<file path="src/rtl/reg_xfer_engine.sv">
// reg_xfer_engine: command-driven transfer engine over three 4-bit registers.
// Executes MOVE, SWAP, LOAD and INC commands accepted over a valid/ready handshake.
//
// Ports:
//   clk        in   system clock, rising edge
//   rst_n      in   synchronous active-low reset
//   cmd_valid  in   command present
//   cmd_ready  out  idle/finishing and accepting (0 in reset)
//   cmd_op     in   00 MOVE, 01 SWAP, 10 LOAD, 11 INC
//   cmd_src    in   bus source A/B/C/zero
//   cmd_dst    in   destination A/B/C/none
//   cmd_imm    in   LOAD immediate
//   reg_a/b/c  out  register contents
//   bus        out  transfer bus value this cycle (0 when idle)
//   busy       out  command in progress
//   done       out  one-cycle completion pulse
module reg_xfer_engine (
  input  logic       clk,
  input  logic       rst_n,
  input  logic       cmd_valid,
  output logic       cmd_ready,
  input  logic [1:0] cmd_op,
  input  logic [1:0] cmd_src,
  input  logic [1:0] cmd_dst,
  input  logic [3:0] cmd_imm,
  output logic [3:0] reg_a,
  output logic [3:0] reg_b,
  output logic [3:0] reg_c,
  output logic [3:0] bus,
  output logic       busy,
  output logic       done
);

  typedef enum logic [2:0] {
    S_IDLE,
    S_EXEC1,
    S_EXEC2,
    S_EXEC3,
    S_FIN
  } state_e;

  localparam logic [1:0] OP_MOVE = 2'b00;
  localparam logic [1:0] OP_SWAP = 2'b01;
  localparam logic [1:0] OP_LOAD = 2'b10;
  localparam logic [1:0] OP_INC  = 2'b11;

  state_e     state_q, state_d;
  logic [1:0] op_q, op_d;
  logic [1:0] src_q, src_d;
  logic [1:0] dst_q, dst_d;
  logic [3:0] imm_q, imm_d;
  logic [3:0] ra_q, ra_d;
  logic [3:0] rb_q, rb_d;
  logic [3:0] rc_q, rc_d;

  logic [3:0] bus_w;
  logic [3:0] src_val;
  logic [3:0] dst_val;
  logic       ready_w;
  logic       accept;

  // Register read ports; index 3 reads as constant zero.
  always_comb begin
    src_val = 4'h0;
    unique case (src_q)
      2'd0:    src_val = ra_q;
      2'd1:    src_val = rb_q;
      2'd2:    src_val = rc_q;
      default: src_val = 4'h0;
    endcase
  end

  always_comb begin
    dst_val = 4'h0;
    unique case (dst_q)
      2'd0:    dst_val = ra_q;
      2'd1:    dst_val = rb_q;
      2'd2:    dst_val = rc_q;
      default: dst_val = 4'h0;
    endcase
  end

  assign ready_w = (state_q == S_IDLE) || (state_q == S_FIN);
  assign accept  = cmd_valid && rst_n && ready_w;

  always_comb begin
    state_d = state_q;
    op_d    = op_q;
    src_d   = src_q;
    dst_d   = dst_q;
    imm_d   = imm_q;
    ra_d    = ra_q;
    rb_d    = rb_q;
    rc_d    = rc_q;
    bus_w   = 4'h0;

    unique case (state_q)
      S_IDLE, S_FIN: begin
        if (accept) begin
          op_d    = cmd_op;
          src_d   = cmd_src;
          dst_d   = cmd_dst;
          imm_d   = cmd_imm;
          state_d = S_EXEC1;
        end else begin
          state_d = S_IDLE;
        end
      end

      S_EXEC1: begin
        if (op_q == OP_SWAP) begin
          // C takes old A so it survives the A<-B step.
          bus_w   = ra_q;
          rc_d    = bus_w;
          state_d = S_EXEC2;
        end else begin
          unique case (op_q)
            OP_MOVE: bus_w = src_val;
            OP_LOAD: bus_w = imm_q;
            OP_INC:  bus_w = dst_val + 4'h1;
            default: bus_w = 4'h0;
          endcase
          unique case (dst_q)
            2'd0:    ra_d = bus_w;
            2'd1:    rb_d = bus_w;
            2'd2:    rc_d = bus_w;
            default: ;
          endcase
          state_d = S_FIN;
        end
      end

      S_EXEC2: begin
        bus_w   = rb_q;
        ra_d    = bus_w;
        state_d = S_EXEC3;
      end

      S_EXEC3: begin
        bus_w   = rc_q;
        rb_d    = bus_w;
        state_d = S_FIN;
      end

      default: state_d = S_IDLE;
    endcase
  end

  always_ff @(posedge clk) begin
    if (!rst_n) begin
      state_q <= S_IDLE;
      op_q    <= 2'b00;
      src_q   <= 2'b00;
      dst_q   <= 2'b00;
      imm_q   <= 4'h0;
      ra_q    <= 4'h0;
      rb_q    <= 4'h0;
      rc_q    <= 4'h0;
    end else begin
      state_q <= state_d;
      op_q    <= op_d;
      src_q   <= src_d;
      dst_q   <= dst_d;
      imm_q   <= imm_d;
      ra_q    <= ra_d;
      rb_q    <= rb_d;
      rc_q    <= rc_d;
    end
  end

  // Handshake and status outputs are held inactive while reset is asserted.
  assign cmd_ready = rst_n && ready_w;
  assign busy      = rst_n && !ready_w;
  assign done      = rst_n && (state_q == S_FIN);
  assign bus       = rst_n ? bus_w : 4'h0;

  assign reg_a = ra_q;
  assign reg_b = rb_q;
  assign reg_c = rc_q;

endmodule

</file>
<file path="config.mk">
export PLATFORM = ihp-sg13g2
export DESIGN_NAME = reg_xfer_engine
export DESIGN_NICKNAME = d
export VERILOG_FILES = /design/src/rtl/reg_xfer_engine.sv
export SDC_FILE = /design/constraint.sdc
export NUM_CORES = 1
export LEC_CHECK = 0
export BUFFER_PORTS_ARGS = -buffer_cell sg13g2_buf_2
export CELL_PAD_IN_SITES_DETAIL_PLACEMENT = 1
export CELL_PAD_IN_SITES_GLOBAL_PLACEMENT = 1
export CORE_MARGIN = 25
export CORE_UTILIZATION = 38
export CTS_CLUSTER_SIZE = 8
export DETAILED_ROUTE_END_ITERATION = 10
export PLACE_DENSITY = 0.83
export SYNTH_ARGS = -nofsm -noshare
export SYNTH_HDL_FRONTEND = slang
export SYNTH_SLANG_ARGS = --single-unit
</file>
<file path="constraint.sdc">
create_clock -name clk -period 3 [get_ports clk]
set_input_delay 0.15 -clock clk [delete_from_list [all_inputs] [get_ports clk]]
set_output_delay 0.15 -clock clk [all_outputs]
set_load 0.02 [all_outputs]
</file>
== Word level (Yosys, flattened, before mapping) ==
Cells that the tools add are included.

* Flip-flop bits (word level): 25
* Input bits: 13
* Output and inout port bits: 19
* Word-level logic and storage cells: 59

* Add/sub/neg operators: 1
* Equal/unequal tests: 14
* Multiplexer cells: 17
* Reductions and logical operators: 19

{| class="wikitable"
|+ Operators with widths
! cell !! number
|-
| 4-bit case mux with 3 select lines || 4
|-
| 4-bit two-way mux || 8
|-
| 4-bit case mux with 2 select lines || 2
|-
| 3-bit case mux with 4 select lines || 1
|-
| 2-bit == test (second input constant) || 4
|-
| 2-bit by 1-bit == test with 1-bit output (second input constant) || 3
|-
| 3-bit by 2-bit == test with 1-bit output (second input constant) || 2
|-
| 2-bit zero test || 3
|-
| 3-bit AND reduction || 2
|-
| 2-bit nonzero test || 3
|-
| 1-bit logical AND || 5
|-
| 4-bit by 1-bit adder with 4-bit output (second input constant) || 1
|-
| 2-bit by 1-bit != test with 1-bit output (second input constant) || 2
|-
| 2-bit AND reduction || 2
|-
| 3-bit by 1-bit == test with 1-bit output (second input constant) || 1
|-
| 3-bit == test (second input constant) || 1
|-
| 3-bit zero test || 1
|-
| 3-bit two-way mux || 1
|-
| 2-bit != test (second input constant) || 1
|-
| 2-bit OR reduction || 1
|-
| 1-bit zero test || 1
|-
| 1-bit logical OR || 1
|-
| 1-bit two-way mux || 1
|}

== Longest topological paths before layout ==
Gate-level depths: netlist of the first run.

* Depth in word-level cells: 7
* Mapped depth: 7
* Depth with buffers taken out: 5

== Worst setup path after synthesis of the first run ==
Ideal clock, no wire load.

* Path type: flip-flop to output port
* From: register dst_q[1]
* To: output port bus[2]
* Arrival: 1.114 ns
* Data required time: 2.850 ns
* Slack: 1.736 ns
* Cell stages (with the launch flop): 6
* Path buffers: 0
* Cells stage by stage: dfrbpq_1 mux2_1 mux2_1 a221oi_1 nor2_1 a221oi_1

* Word-level cells in the longest chain between the ends: 7
* Elaborated cells on any way between the ends: 9
* Those cells by class: add/sub (1); eq/ne (2); mux (5); reduce/logical (1)

{| class="wikitable"
|+ Ends and longest elaborated chain
! what !! RTL line !! source
|-
| start: declaration || 50 || <nowiki>logic [1:0] dst_q, dst_d;</nowiki>
|-
| start signal: assignment || 163 || <nowiki>dst_q <= dst_d;</nowiki>
|-
| 2-bit == test (tied with other cells) || 75 || <nowiki>unique case (dst_q)</nowiki>
|-
| 4-bit case mux with 3 select lines (*) || 75 ||
|-
| 4-bit by 1-bit adder with 4-bit output (*) || 120 || <nowiki>OP_INC: bus_w = dst_val + 4'h1;</nowiki>
|-
| 4-bit case mux with 3 select lines (*) || 117 || <nowiki>unique case (op_q)</nowiki>
|-
| 4-bit two-way mux (*) || 111 || <nowiki>if (op_q == OP_SWAP) begin</nowiki>
|-
| 4-bit case mux with 3 select lines (*) || 97 || <nowiki>unique case (state_q)</nowiki>
|-
| 4-bit two-way mux (*) || 175 || <nowiki>assign bus = rst_n ? bus_w : 4'h0;</nowiki>
|-
| end: declaration || 29 || <nowiki>output logic [3:0] bus,</nowiki>
|}

Mark *: on every way between the ends. The rest lies on a longest branch, timed or not.

== Worst setup path after layout of the first run ==
* From: register dst_q[0]
* To: output port bus[2]

The elaborated chain is that of the path after synthesis.

==> summary.txt, run 1 <==
run status = completed
cts bufs inserted = 5
crit-path cells = buf_1 -> and2_1 -> a22oi_1 -> nor4_1 -> nor2_1 -> a221oi_1 -> buf_2
clock latency on the worst-skew pair = 0.20 ns
die area = 20,200 sq um
net count of the finished layout = 300
clock period minus worst slack = 1.77 ns
ratio of cells with drive above 1 in the final layout = 0.142
routed length on Metal3 = 3.42 mm
worst hold path type = primary input to register
via count of the first global-routing pass = 1,866
worst vdd rail ir drop = 1.62 mV
number of max-cap violations = 0
# rows = 23
unrepaired setup endpoints after global routing = no
Fin. Hold Viols = 0
utilization after layout = 0.471
number of antenna violations at the first check in global routing = 0
average routed wire per standard cell = 27.7 microns
GR Overflow Total = 0
Slew Limit Headroom = 0.867
area fraction in and, or, nand and nor cells after synthesis = 0.263
cell at the root of the clock tree = buf_4
tapcell count = 0
number of buffers on the longest clock path = 2
largest family of logic cells by synthesized area = simple AND/OR/NAND/NOR gates
antenna diode count = 0
critical path required time = 2.85 ns
Crit path arrival time = 1.62 ns
final estimated routing congestion in global placement = 0.530
count of mapped cells out of synthesis = 225
total track usage = 0.0552
pins over their fanout limit = 0
CTS H-tree lvls = 2
number of slew-limit violations in the final report = 0
leading cell types in the layout, fill and taps excluded = buf_2 (31), inv_1 (25), dfrbpq_1 (25), tiehi (25), o21ai_1 (24)
Final Hold Slack = 0.116 ns
Post-CTS Hold Buffers = 0
compound-gate portion of the synthesized area = 0.199
area delta synth->final = 16.0%
ANT nets after route = 0
TNS Setup = 0 ns
detailed-route vias per instance = 6.04
maximum number of pins on one net before global-route repair = 9
sum of net half-perimeters after detailed placement = 6.30 mm
ratio of total power to cell area = 191 nW/um^2
Non-Filler Instances = 288
share of the cycle needed by the critical path after routing = 0.590
average size of a mapped cell = 14.3 sq um
Resize count post-CTS = 0
largest clock skew in the final design = 0.00261 ns
largest fanout on the critical path = 7
number of iterations in the first detailed-routing pass = 4
clock transition at the registers of the reported paths = 0.05 ns
Metal4 layer wire length in the routed design = 247 microns
length of routed wiring on Metal2 = 4.31 mm
CTS tree = done
XOR/XNOR Fraction of Synth Area = 0.00451
setup-violating endpoint count in the final report = 0
slowest cell on the critical path = nor4_1
crit-path max cell delay = 0.29 ns
synthesis warning total = 1
DRC Markers = 0
Die Wd = 142 microns
first-pass GRT wire length = 12.3 mm
Lkg Pwr = 244 nW
number of sinks handled by clock tree synthesis = 25
number of design-rule violations left by the first detailed-router iteration = 117
vertical die dimension = 142 microns
slew of the pin with the lowest slew margin = 0.333 ns
commonest non-fill, non-tap cell in the layout = buf_2
sequential share of the synthesized area = 0.381
aggregate routed wire length = 7.98 mm
post-synthesis register bit count = 25
number of buffers added on ports = 31
starting density of the core = 0.406
area of the mapped netlist = 3220 sq um
Core Region = 7930 sq um
routed vias = 1,740
type of origin of the critical path = register
cell count after placement = 280
endpoint kind of the worst setup timing path = primary output
kind of critical path = register to primary output
number of top-level pins = 32
number of setup buffers added after CTS = 0
Yosys cell types = 29
Max Freq = 565 MHz
mux contribution to synthesized area = 0.0790
==> metrics by stage <==
step / power (mW) / area (sq um) / setup WS, ns
2_1_floorplan: 0.548 / 3390 / 1.74
3_3_place_gp: 0.573 / 3640 / 1.51
3_5_place_dp: 0.576 / 3640 / 1.44
4_1_cts: 0.719 / 3730 / 1.20
5_1_grt: 0.744 / 3730 / 1.04
6_report: 0.714 / 3730 / 1.23
==> worst max-delay path: cells and delay by family (launching register included) <==
family | cells | cell delay [ns]
flip-flops | 1 | 0.26
AO/OA/AOI/OAI | 2 | 0.27
buffers and inverters | 2 | 0.35
AND/OR/NAND/NOR | 3 | 0.53
==> registers in the layout (all words and copies together) (netlist names) <==
name,count
dst_q,2
imm_q,4
op_q,2
reg_a,4
reg_b,4
reg_c,4
src_q,2
state_q,3
==> layer usage <==
metal,track usage,part of all wire,vias up
Metal1,-,-,917
Metal2,0.139,0.54,783
Metal3,0.0859,0.43,40
Metal4,0.00186,0.031,0
Metal5,0,0,-
==> cell type report <==
class	count	area [sq um]
fillers	604	4200
multi-input cells	166	1760
flip-flops and latches	25	1220
repair buffers	42	361
tie cells	25	181
inverters	22	120
clock buffers	5	72.6
clock inverters	3	16.3
==> final timing paths <==
check,from,to,slack [ns],depth (start not counted)
max reg2reg,op_q[1],reg_a[3],1.51,6
min,cmd_imm[2],imm_q[2],0.12,3
max,dst_q[0],bus[2],1.23,7
min reg2reg,imm_q[3],imm_q[3],0.30,2
==> power by group <==
| group | internal (mW) | switching [mW] |
|---|---|---|
| logic | 0.0340 | 0.0533 |
| registers | 0.469 | 0.0133 |
| clock network | 0.0648 | 0.0796 |
| total | 0.568 | 0.146 |
==> Yosys cell counts (all sizes together) <==
library cell	count	area, sq um
a21o	1	12.7
a21oi	12	109
a221oi	14	203
a22oi	9	97.6
and2	21	191
and3	4	50.8
buf	11	109
dfrbpq	25	1220
inv	22	120
mux2	14	254
nand2	11	83.5
nand2b	6	59.9
nand3	11	99.8
nand4	1	10.9
nor2	11	79.8
nor2b	11	103
nor3	7	63.5
nor4	6	87.1
o21ai	24	218
or2	2	18.1
tiehi	1	7.26
xnor2	1	14.5
==> cell families (layout without fill, tap and decap cells) <==
logic type	after synthesis	in the layout
AOI/OAI and AO/OA	60	60
buffers and inverters	33	72
other	1	25
DFF	25	25
xor gates and xnor gates	1	1
muxes	14	14
and+or+nand+nor	91	91
Note: power is estimated with default switching activity, not from simulation.
==> run 2: changes to the inputs <==
- PLACE_DENSITY: 0.83 -> 0.86
- clock period: 3 -> 1.6 ns (I/O delays scaled with it)
==> run 2 against run 1 <==
Net effect:
- register-to-register slack worse by 1.2 ns
- critical path depth shrank 1
- count of clock-buffer cells in the layout did not move
- clock power up 83%
- sequential power increased by 88%
- total power increased by 88%
- die area unchanged
- first-iteration DRC count up 4.3%
- cell count grew 0.35%
- non-clock buffer count up 1
- combinational power up 92%
- sequential cell count stayed put
- critical endpoint unchanged
==> summary.txt, run 2 (synthesis gave the netlist of run 1 again) <==
setup-violating endpoint count in the final report = 0
maximum number of pins on one net before global-route repair = 9
Max Freq = 663 MHz
number of antenna violations at the first check in global routing = 0
final estimated routing congestion in global placement = 0.498
routed length on Metal3 = 3.25 mm
first-pass GRT wire length = 12.1 mm
post-route setup slack = 0.0920 ns
Core Region = 7930 sq um
starting density of the core = 0.406
Die Wd = 142 microns
crit-path cells = mux2_1 -> mux2_1 -> a221oi_1 -> nor2_1 -> a221oi_1 -> buf_2
number of slew-limit violations in the final report = 0
type of origin of the critical path = register
Slew Limit Headroom = 0.863
Metal4 layer wire length in the routed design = 218 microns
routed vias = 1,777
cell at the root of the clock tree = buf_4
antenna diode count = 0
tapcell count = 0
total track usage = 0.0535
net count of the finished layout = 301
cts bufs inserted = 5
vertical die dimension = 142 microns
CTS tree = done
crit-path max cell delay = 0.25 ns
Crit path arrival time = 1.43 ns
slew of the pin with the lowest slew margin = 0.343 ns
Non-Filler Instances = 289
number of sinks handled by clock tree synthesis = 25
number of max-cap violations = 0
number of design-rule violations left by the first detailed-router iteration = 122
slowest cell on the critical path = a221oi_1
worst vdd rail ir drop = 5.75 mV
pins over their fanout limit = 0
detailed-route vias per instance = 6.15
DRC Markers = 0
# rows = 23
average routed wire per standard cell = 27.1 microns
share of the cycle needed by the critical path after routing = 0.943
kind of critical path = register to primary output
number of top-level pins = 32
CTS H-tree lvls = 2
critical path required time = 1.52 ns
commonest non-fill, non-tap cell in the layout = buf_2
clock period minus worst slack = 1.51 ns
length of routed wiring on Metal2 = 4.35 mm
clock transition at the registers of the reported paths = 0.06 ns
aggregate routed wire length = 7.82 mm
clock latency on the worst-skew pair = 0.20 ns
Lkg Pwr = 245 nW
die area = 20,200 sq um
endpoint kind of the worst setup timing path = primary output
GR Overflow Total = 0
ratio of total power to cell area = 355 nW/um^2
number of buffers added on ports = 31
number of buffers on the longest clock path = 2
sum of net half-perimeters after detailed placement = 6.15 mm
run status = completed
dpl ws = 0.242 ns
largest clock skew in the final design = 0.00858 ns
ratio of cells with drive above 1 in the final layout = 0.166
ANT nets after route = 0
largest fanout on the critical path = 6
Fin. Hold Viols = 0
number of iterations in the first detailed-routing pass = 4
cell count after placement = 280
worst hold path type = primary input to register
via count of the first global-routing pass = 1,849
leading cell types in the layout, fill and taps excluded = buf_2 (32), inv_1 (25), tiehi (25)
area delta synth->final = 17.3%
==> run 2: where the power goes <==
group          internal (mW)  switching, mW
Sequential             0.881         0.0265
Combinational         0.0664          0.101
Clock                  0.121          0.144
==> run 2: layout make-up <==
cell class | instances | area, sq um
clock buffers | 5 | 72.6
clock inverters | 3 | 16.3
fillers | 591 | 4150
inverters | 22 | 120
multi-input cells | 166 | 1780
flip-flops and latches | 25 | 1230
tie cells | 25 | 181
repair buffers | 43 | 377
==> run 2: layer usage <==
layer	share of wire	global-route usage
Metal3	0.42	0.0824
Metal5	0	0
Metal4	0.028	0
Metal2	0.56	0.138
==> run 2: critical path, delay by kind of cell, from the launching register on <==
family                 cells  cell delay, ns
AOI/OAI and AO/OA          2            0.39
muxes                      2            0.37
DFF                        1            0.22
buffers and inverters      1            0.14
and+or+nand+nor            1            0.12
==> run 2: path summary, 6_finish.rpt <==
kind	end	from	slack (ns)	cells after the start
setup / recovery	bus[2]	dst_q[1]	0.09	6
hold / removal	src_q[0]	cmd_src[0]	0.05	3
setup reg to reg	reg_b[1]	state_q[1]	0.27	6
hold reg to reg	imm_q[1]	imm_q[1]	0.30	2
==> run 2: repair_timing <==
action	4_1_cts	5_1_grt
setup endpoints to repair	0	4
hold buffers	0	0
resized for setup	0	7
setup buffers	0	1
==> run 2: through the flow <==
step,TNS [ns],cell area (sq um),hold WS (ns),utilization,power (mW)
final,0,3770,0.0472,0.476,1.34
after global routing,-0.00979,3770,0.0459,0.476,1.39
after CTS,0,3730,0.0433,0.471,1.34
after detailed placement,0,3650,0.259,0.460,1.08
after global placement,0,3650,0.255,0.460,1.07
after floorplan,0,3390,0.190,-,1.03
==> run 3: changes to the inputs <==
- CAP_MARGIN: not set -> 40
- CORE_UTILIZATION: 38 -> 40
- PLACE_DENSITY: 0.86 -> 0.89
==> run 3 against run 2 <==
Net effect:
- cell area rose by 0.38%
- total power fell by 0.37%
- global-route usage up 0.14 points
- critical path depth is the same
- fmax up 2.0%
- cell count is 1.4% higher
- count of clock-buffer cells in the layout did not move
- clock skew fell by 0.0044 ns
- register-to-register slack got worse by 0.05 ns
- combinational power about the same
- sequential cell count unchanged
- first-iteration DRC count grew 3.3%
- largest cell class unchanged
- highest routed layer unchanged
==> summary.txt, run 3 (synthesis gave the netlist of run 1 again) <==
number of design-rule violations left by the first detailed-router iteration = 126
first-pass GRT wire length = 12.4 mm
pins over their fanout limit = 0
dpl ws = 0.177 ns
detailed-route vias per instance = 6.28
Post-CTS Hold Buffers = 0
Core Region = 7720 sq um
clock latency on the worst-skew pair = 0.20 ns
die area = 19,500 sq um
Crit path arrival time = 1.40 ns
commonest non-fill, non-tap cell in the layout = buf_2
ratio of cells with drive above 1 in the final layout = 0.160
clock network fraction of total power = 0.197
Lkg Pwr = 229 nW
clock transition at the registers of the reported paths = 0.05 ns
Fin. Hold Viols = 0
cell-internal power = 1.07 mW
instance area at placement = 3660 sq um
combinational share of power = 0.124
final estimated routing congestion in global placement = 0.516
number of slew-limit violations in the final report = 0
sum of net half-perimeters after detailed placement = 6.27 mm
vertical die dimension = 140 microns
DRC Markers = 0
worst hold path type = primary input to register
sequential cell fraction of total power = 0.679
largest clock skew in the final design = 0.00417 ns
cell at the root of the clock tree = buf_4
ANT nets after route = 0
unrepaired setup endpoints after global routing = no
Max Freq = 676 MHz
tapcell count = 0
Slew Limit Headroom = 0.864
post-route standard cell area excluding fillers = 3790 sq um
worst vdd rail ir drop = 2.49 mV
post-route setup slack = 0.121 ns
slew of the pin with the lowest slew margin = 0.342 ns
critical path required time = 1.52 ns
CTS tree = done
Final Total Pwr = 1.34 mW
Non-Filler Instances = 293
Fillers = 581
total track usage = 0.0549
switching power as a share of total power = 0.200
Final Hold Slack = 0.0498 ns
average routed wire per standard cell = 26.8 microns
Switch Pwr = 0.268 mW
antenna diode count = 0
number of max-cap violations = 0
leading cell types in the layout, fill and taps excluded = buf_2 (33), tiehi (25), inv_1 (24), o21ai_1 (24), dfrbpq_1 (23)
type of origin of the critical path = register
Die Wd = 140 microns
ratio of total power to cell area = 353 nW/um^2
number of sinks handled by clock tree synthesis = 25
starting density of the core = 0.417
number of top-level pins = 32
kind of critical path = register to primary output
number of iterations in the first detailed-routing pass = 4
area delta synth->final = 17.8%
net count of the finished layout = 305
setup-violating endpoint count in the final report = 0
GR Overflow Total = 0
utilization after layout = 0.491
routed vias = 1,840
number of antenna violations at the first check in global routing = 0
maximum number of pins on one net before global-route repair = 9
largest fanout on the critical path = 6
CTS H-tree lvls = 2
cell count after placement = 282
# rows = 23
clock period minus worst slack = 1.48 ns
number of buffers added on ports = 31
run status = completed
via count of the first global-routing pass = 1,827
number of buffers on the longest clock path = 2
share of the cycle needed by the critical path after routing = 0.924
cts bufs inserted = 5
aggregate routed wire length = 7.85 mm
endpoint kind of the worst setup timing path = primary output
TNS Setup = 0 ns
## run 3: changes by cell type in the layout (fill, tap and decap cells not counted)
cell    delta
inv_2      +1
buf_1      +4
buf_4      -1
inv_1      -1
nor3_1     +1
nor2_2     -1
nor2_1     +1
buf_2      +1
nor3_2     -1
## run 3: repair_timing
item	in CTS	in global routing
gates resized for setup	1	5
cloned	0	0
pin swaps	1	3
endpoints found under the setup margin	1	4
setup buffers	1	2
## run 3: area by class of cell
class                   count  area, sq um  area share
inverters                  22          122      0.0321
tie cells                  25          181      0.0479
repair buffers             47          401       0.106
clock buffers               5         72.6      0.0192
clock inverters             3         16.3     0.00431
flip-flops and latches     25         1230       0.324
multi-input cells         166         1770       0.466
## run 3: routing by layer
layer	up-vias	GRT usage	routed length, microns
Metal5	-	0	0
Metal4	0	0.000936	325
Metal3	65	0.0846	3410
Metal2	846	0.140	4120
Metal1	929	-	-
## run 3: path summary, 6_finish.rpt
kind              slack, ns  startpoint  depth (start not counted)       end
hold reg to reg        0.29    imm_q[3]                          2  imm_q[3]
setup reg to reg       0.22    dst_q[1]                          7  reg_b[2]
setup / recovery       0.12    reg_c[0]                          6    bus[2]
hold / removal         0.05  cmd_imm[3]                          3  imm_q[3]
## run 3: power by group through the flow
stage	Sequential (mW)	Clock [mW]	Combinational, mW
after floorplan	0.909	0	0.117
after global placement	0.917	0	0.156
after detailed placement	0.919	0	0.161
after CTS	0.906	0.274	0.162
after global routing	0.911	0.300	0.182
final	0.907	0.263	0.165
## run 3: worst max-delay path: stages (launching register included)
cell      delay [ns]
dfrbpq_1        0.27
mux2_1          0.16
a22oi_1         0.15
nor4_2          0.25
nor2_1          0.11
a221oi_1        0.14
buf_2           0.13
